--- src/rtl/pmn_mac_if.sv ---
// pmn_mac_if: request/result bundle for the pmn_mac multiply-accumulate unit.
//
//   start  request a new operation (sampled on the rising clock edge)
//   mc     multiplicand, W bits, sampled with start
//   mp     multiplier, W bits, sampled with start
//   op     1 = two's-complement signed, 0 = unsigned
//   acc    1 = add product to current p, 0 = overwrite p
//   p      2W-bit result register
//   busy   operation in progress
//   done   p holds a completed result
//
// master: requester side, slave: the multiplier.
interface pmn_mac_if #(
   parameter int W = 32
);
   logic             start;
   logic [W-1:0]     mc;
   logic [W-1:0]     mp;
   logic             op;
   logic             acc;
   logic [2*W-1:0]   p;
   logic             busy;
   logic             done;

   modport master (
      output start, mc, mp, op, acc,
      input  p, busy, done
   );

   modport slave (
      input  start, mc, mp, op, acc,
      output p, busy, done
   );
endinterface

--- src/rtl/pmn_mac.sv ---
// pmn_mac: sequential multiply-accumulate unit with a serial/parallel
// multiplier core that produces one product bit per clock.
//
// Ports:
//   clk   rising-edge clock
//   rst   synchronous active-high reset
//   bus   pmn_mac_if.slave (start/mc/mp/op/acc in, p/busy/done out)
//
// Requests are registered on the edge that samples start; the FSM acts on
// that registered request one edge later. RUNNING then spends 2W cycles
// generating product bits, so done rises 2W+1 edges after start is sampled.
// A request registered while RUNNING is simply dropped.
module pmn_mac #(
   parameter int W = 32
) (
   input  logic      clk,
   input  logic      rst,
   pmn_mac_if.slave  bus
);
   localparam int PW = 2 * W;
   localparam int CW = $clog2(PW) + 1;

   typedef enum logic [1:0] {
      IDLE    = 2'd0,
      RUNNING = 2'd1,
      DONE    = 2'd2
   } state_t;

   state_t          state_reg;

   // Input sampling stage.
   logic            start_reg;
   logic [W-1:0]    mc_in_reg;
   logic [W-1:0]    mp_in_reg;
   logic            op_in_reg;
   logic            acc_in_reg;

   // Working registers of the serial core.
   logic [PW-1:0]   mcx_reg;     // extended multiplicand
   logic [W-1:0]    mp_reg;      // multiplier, shifted right each cycle
   logic            op_reg;
   logic            acc_reg;
   logic [CW-1:0]   cnt_reg;
   logic [PW-1:0]   pp_reg;      // running partial sum, already shifted
   logic [PW-1:0]   prod_reg;    // product bits, entering at the MSB
   logic [PW-1:0]   p_reg;

   logic [PW-1:0]   mc_ext;
   logic [PW:0]     sum_next;
   logic [PW-1:0]   prod_next;
   logic            mp_fill;
   logic            last_bit;

   // Multiplicand widened to 2W bits: sign-extended in signed mode,
   // zero-extended otherwise.
   genvar gi;
   for (gi = 0; gi < PW; gi++) begin : g_mc_ext
      if (gi < W) begin : g_low
         assign mc_ext[gi] = mc_in_reg[gi];
      end else begin : g_high
         assign mc_ext[gi] = op_in_reg & mc_in_reg[W-1];
      end
   end

   always_comb begin
      // Add the multiplicand when the current multiplier bit is set; the
      // LSB of the sum is the next product bit, the rest carries forward.
      sum_next  = {1'b0, pp_reg} + (mp_reg[0] ? {1'b0, mcx_reg} : {(PW+1){1'b0}});
      prod_next = {sum_next[0], prod_reg[PW-1:1]};
      // After W shifts the multiplier register is all fill bits, which is
      // exactly the sign extension (signed) or zero (unsigned).
      mp_fill   = op_reg & mp_reg[W-1];
      last_bit  = (cnt_reg == CW'(PW - 1));
   end

   always_ff @(posedge clk) begin
      if (rst) begin
         state_reg  <= IDLE;
         start_reg  <= 1'b0;
         mc_in_reg  <= '0;
         mp_in_reg  <= '0;
         op_in_reg  <= 1'b0;
         acc_in_reg <= 1'b0;
         mcx_reg    <= '0;
         mp_reg     <= '0;
         op_reg     <= 1'b0;
         acc_reg    <= 1'b0;
         cnt_reg    <= '0;
         pp_reg     <= '0;
         prod_reg   <= '0;
         p_reg      <= '0;
      end else begin
         start_reg <= bus.start;
         if (bus.start) begin
            mc_in_reg  <= bus.mc;
            mp_in_reg  <= bus.mp;
            op_in_reg  <= bus.op;
            acc_in_reg <= bus.acc;
         end

         case (state_reg)
            IDLE, DONE: begin
               if (start_reg) begin
                  mcx_reg   <= mc_ext;
                  mp_reg    <= mp_in_reg;
                  op_reg    <= op_in_reg;
                  acc_reg   <= acc_in_reg;
                  cnt_reg   <= '0;
                  pp_reg    <= '0;
                  prod_reg  <= '0;
                  state_reg <= RUNNING;
               end
            end
            RUNNING: begin
               pp_reg   <= sum_next[PW:1];
               prod_reg <= prod_next;
               mp_reg   <= {mp_fill, mp_reg[W-1:1]};
               cnt_reg  <= cnt_reg + 1'b1;
               if (last_bit) begin
                  // Carry-out of the accumulation is discarded (mod 2^2W).
                  p_reg     <= acc_reg ? (p_reg + prod_next) : prod_next;
                  state_reg <= DONE;
               end
            end
            default: state_reg <= IDLE;
         endcase
      end
   end

   assign bus.p    = p_reg;
   assign bus.busy = (state_reg == RUNNING);
   assign bus.done = (state_reg == DONE);
endmodule

--- src/flat_wrapper.sv ---
// flat-port wrapper written by rule: the top's interface ports become plain ports
module pmn_mac_flat 
#(
   parameter int W = 32
)
  (clk, rst, bus_start, bus_mc, bus_mp, bus_op, bus_acc, bus_p, bus_busy, bus_done);
  pmn_mac_if #(.W(W)) bus_i ();
  input  logic clk;
  input  logic rst;
  input wire logic [$bits(bus_i.start)-1:0] bus_start;
  input wire logic [$bits(bus_i.mc)-1:0] bus_mc;
  input wire logic [$bits(bus_i.mp)-1:0] bus_mp;
  input wire logic [$bits(bus_i.op)-1:0] bus_op;
  input wire logic [$bits(bus_i.acc)-1:0] bus_acc;
  output wire logic [$bits(bus_i.p)-1:0] bus_p;
  output wire logic [$bits(bus_i.busy)-1:0] bus_busy;
  output wire logic [$bits(bus_i.done)-1:0] bus_done;
  assign bus_i.start = bus_start;
  assign bus_i.mc = bus_mc;
  assign bus_i.mp = bus_mp;
  assign bus_i.op = bus_op;
  assign bus_i.acc = bus_acc;
  assign bus_p = bus_i.p;
  assign bus_busy = bus_i.busy;
  assign bus_done = bus_i.done;
  pmn_mac #(.W(W)) u_core (.clk(clk), .rst(rst), .bus(bus_i));
endmodule
--- config.mk ---
export PLATFORM = asap7
export DESIGN_NAME = pmn_mac_flat
export DESIGN_NICKNAME = d
export VERILOG_FILES = /design/src/rtl/pmn_mac_if.sv /design/src/rtl/pmn_mac.sv /design/src/flat_wrapper.sv
export SDC_FILE = /design/constraint.sdc
export NUM_CORES = 1
export LEC_CHECK = 0
export ABC_CLOCK_PERIOD_IN_PS = 1360
export BUFFER_PORTS_ARGS = -buffer_cell BUFx4_ASAP7_75t_R
export CAP_MARGIN = 15
export CORE_AREA = 1.5 1.5 27.2 27.4
export CORNER = TC
export DETAILED_ROUTE_END_ITERATION = 7
export DIE_AREA = 0 0 28.7 28.9
export GPL_ROUTABILITY_DRIVEN = 0
export HOLD_SLACK_MARGIN = 8.0
export PLACE_DENSITY = 0.8
export SLEW_MARGIN = 20
export SYNTH_ARGS = -nofsm -noshare
export SYNTH_HDL_FRONTEND = slang
export SYNTH_SLANG_ARGS = --single-unit
--- constraint.sdc ---
# times in ps, capacitances in fF
create_clock -name clk -period 1360 [get_ports clk]
set_input_delay 68 -clock clk [delete_from_list [all_inputs] [get_ports clk]]
set_output_delay 68 -clock clk [all_outputs]
set_load 0.5 [all_outputs]
==> results.md <==
* Worst setup path end: u_core.pp_reg[61]
* RR Endpoint: u_core.pp_reg[61]
* Xor/xnor cell area share of the yosys netlist at 8.65%
* Depth of the CTS H-tree at 1
* Fin. Hold Viols at 0
* Placed Cells at 3384
* CTS tree: built
* Syn Inst Count at 3287
* Clk root buf: BUFx8
* Worst Hold Launch: bus_mc[16]
* Largest buffer count on any clock path at 3
* Sequential fraction of the synthesis area at 24.9%
* Adder-cell area share of the yosys netlist at 2.16%
* Period Utilization, post-route at 50.8%
* Via count at 29.7k
* Fillers at 3379
* Largest family of logic cells by synthesized area: compound AO/OA/AOI/OAI gates
* Sum Neg Setup Slack at 0 ps
* Layout Skew at 10.0 ps
* Worst path most repeated cell: AO21x1
* Total wire length at 8.42 mm
* Pre-CTS setup slack at 689 ps
* Core box area at 658 µm²
* Pins Over Slew Limit at 0
* Syn Nets at 3358
* Yosys reg bits at 334
* RSZ-0062 raised after global routing: false
* Chip width at 28.7 µm
* Finished Layout Cells at 3462
* Peak Freq at 1450 MHz
* Total power at 0.623 mW
* Clock transition at path regs at 18 ps
* Via/cell ratio at 8.58
* Max-Slew Margin vs Limit at 24.8%
* Worst-margin pin slew at 241 ps
* Initial Utilization at 59.5%
* Detail-routed net length per standard cell at 2.43 µm
* Crit path max fanout at 63
* Ratio of total power to cell area at 1540 nW/µm²
* Worst-case vdd ir drop at 1.15 mV
* # Max-Cap Violations at 0
* Initial DRC Count at 895
* Final setup viols at 0
* Reg2reg setup slack at 670 ps
* DIE HEIGHT at 28.9 µm
* Top-area cell type share of the netlist area at 24.9%
* Area after DPL at 392 µm²
* Design area at 405 µm²
* Worst skew pair latency at 95 ps
* I/O pins at 135
* Ranking of synthesized cells by area: DFFHQNx1, AND2x2, AO21x1
* TritonRoute pass-1 iters at 5
* Tmin final at 690 ps
* Final WS setup at 670 ps
* Synth warn at 1
* First-pass GRT wire length at 13.3 mm
* Total GRT Usage at 11.7%
* Simple-gate area share of the yosys netlist at 25.8%
* CP max-delay cell: INVx1
* Post-synthesis compound-gate area fraction at 29.6%
* CP peak stage delay at 146 ps
* Final Hold Slack at 12.6 ps
* Port bufs at 134
* Worst hold path type: in2reg
* Post-synth ARST share at 0%
* Post-DRT Antenna Nets at 0
* Static Leakage at 420 nW
* Final net count at 3282
* Drt drc at 0
* Main synth FF type: DFFHQNx1
* Largest area contributor in the netlist: DFFHQNx1
* Core Util, Final at 61.5%
* Grt ovf at 0
* Critical Path Start Type: flop
* Mean area per synthesized cell at 0.119 µm²
* Worst-path cell chain: BUFx3 > INVx1 > OA211x2 > AO21x1 > AO33x2 > OA211x2 > AO21x1 > AO21x1 > AO222x2 > XNOR2x2 > OAI22x1
* Status: completed
* Row cnt at 95
* Post-CTS Setup Bufs at 0
* Share of layout cells above drive strength 1 at 37.7%
* Synth Cell Area at 392 µm²
* Cells on worst reg2reg path at 11
* CTS resizes at 0
* Arrival time at the worst endpoint at 763 ps
* Area delta synth->final at 3.39%
* Ant. Diodes at 0
* RR Startpoint: u_core.mp_reg[0]
* Crit path required time at 1433 ps
* Vias in the first global route at 26.7k
* Kind of critical path: reg2reg
* DP HPWL at 5.97 mm
* CTS Buf Count at 21
* CP Launch Point: u_core.mp_reg[0]
* Pin count of the biggest net entering global routing at 186
* Die ar. at 829 µm²
* Critical path endpoint category: flop
* Clk sinks at 334
* Yosys cell types at 56
==> cells in the mapped netlist, types with 4 or more instances <==
| cell | number |
|---|---|
| NOR2x1 | 114 |
| INVx1 | 289 |
| NAND3x1 | 6 |
| AO222x2 | 4 |
| OA21x2 | 120 |
| XNOR2x2 | 132 |
| AND3x1 | 109 |
| BUFx4 | 5 |
| MAJx3 | 4 |
| DFFHQNx1 | 334 |
| AO21x1 | 257 |
| OR3x1 | 90 |
| OA22x2 | 14 |
| AND4x1 | 81 |
| AO221x1 | 22 |
| AND5x1 | 18 |
| OA211x2 | 176 |
| NOR3x1 | 7 |
| OR2x2 | 71 |
| OR5x1 | 25 |
| AO31x2 | 5 |
| AOI211x1 | 16 |
| BUFx6f | 4 |
| OAI21x1 | 84 |
| XOR2x2 | 78 |
| AO211x2 | 7 |
| MAJx2 | 57 |
| BUFx2 | 263 |
| OAI22x1 | 130 |
| AO22x1 | 18 |
| BUFx3 | 11 |
| OA31x2 | 4 |
| OR4x1 | 34 |
| AOI21x1 | 62 |
| AOI221x1 | 7 |
| NAND2x1 | 252 |
| AO32x1 | 54 |
| AND2x2 | 292 |
==> cell usage in the layout, fill, tap and decap left out, drive strengths merged, types with 14 or more instances in the layout <==
| cell type | count |
|---|---|
| AND2 | 292 |
| AND3 | 109 |
| AND4 | 84 |
| AND5 | 18 |
| AO21 | 257 |
| AO22 | 18 |
| AO221 | 24 |
| AO32 | 54 |
| AOI21 | 62 |
| AOI211 | 16 |
| BUF | 221 |
| DFFHQN | 334 |
| INV | 294 |
| MAJ | 61 |
| NAND2 | 252 |
| NOR2 | 114 |
| OA21 | 120 |
| OA211 | 176 |
| OA22 | 14 |
| OAI21 | 84 |
| OAI22 | 130 |
| OR2 | 74 |
| OR3 | 91 |
| OR4 | 35 |
| OR5 | 26 |
| XNOR2 | 133 |
| XOR2 | 78 |
==> cell type report <==
| cell class | instances | area (µm²) | share of cell area (%) |
|---|---|---|---|
| multi-input combinational | 2373 | 259 | 64.0 |
| clock inverter | 6 | 1.12 | 0.277 |
| sequential | 334 | 97.4 | 24.1 |
| clock buffer | 30 | 8.38 | 2.07 |
| tap | 238 | 6.94 | 1.71 |
| timing repair buffer | 191 | 19.0 | 4.68 |
| inverter | 290 | 12.8 | 3.16 |
==> worst min-delay path by stage <==
stage                            to  slack [ps]  cells past startpoint
3_3_place_gp      u_core.pp_reg[62]          62                      1
2_1_floorplan     u_core.pp_reg[62]          59                      1
3_5_place_dp      u_core.pp_reg[62]          62                      1
6_report       u_core.mc_in_reg[16]          13                      2
4_1_cts         u_core.mc_in_reg[2]           8                      2
5_1_grt        u_core.mc_in_reg[17]           8                      2
==> report_power, final <==
part / internal, mW / leakage (nW) / total, mW / switching (mW)
clock: 0.133 / 14.0 / 0.246 / 0.113
sequential: 0.301 / 74.1 / 0.309 / 0.00815
combinational: 0.0292 / 332 / 0.0674 / 0.0378
==> kinds of logic (layout without fill, tap and decap cells) <==
family          after synthesis  in the layout
simple gates               1108           1108
compound gates              991            991
buf+inv                     580            517
flops                       334            334
xor+xnor                    211            211
fa+ha+maj                    63             63
==> layer usage <==
| layer | global-route usage (%) | vias to the layer above | part of all wire [%] | wire length, µm |
|---|---|---|---|---|
| M7 | 0 | - | 0 | 0 |
| M4 | 2.27 | 163 | 11 | 932 |
| M3 | 25.2 | 1858 | 50 | 4240 |
| M5 | 1.76 | 2 | 2.2 | 185 |
| M6 | 0 | 2 | 0 | 0 |
| M1 | - | 11300 | - | - |
| M2 | 27.2 | 16300 | 36 | 3060 |
==> critical path: cells and delay by family (launching register included) <==
kind	cells	cell delay [ps]
compound gates	8	331
buf+inv	2	238
xor+xnor	1	29
flops	1	55
==> repair_timing <==
| action | 4_1_cts | 5_1_grt |
|---|---|---|
| hold buffers | 39 | 1 |
| setup endpoints to repair | 0 | 0 |
| endpoints found under the hold margin | 39 | 1 |
(Power assumes the default switching activity.)
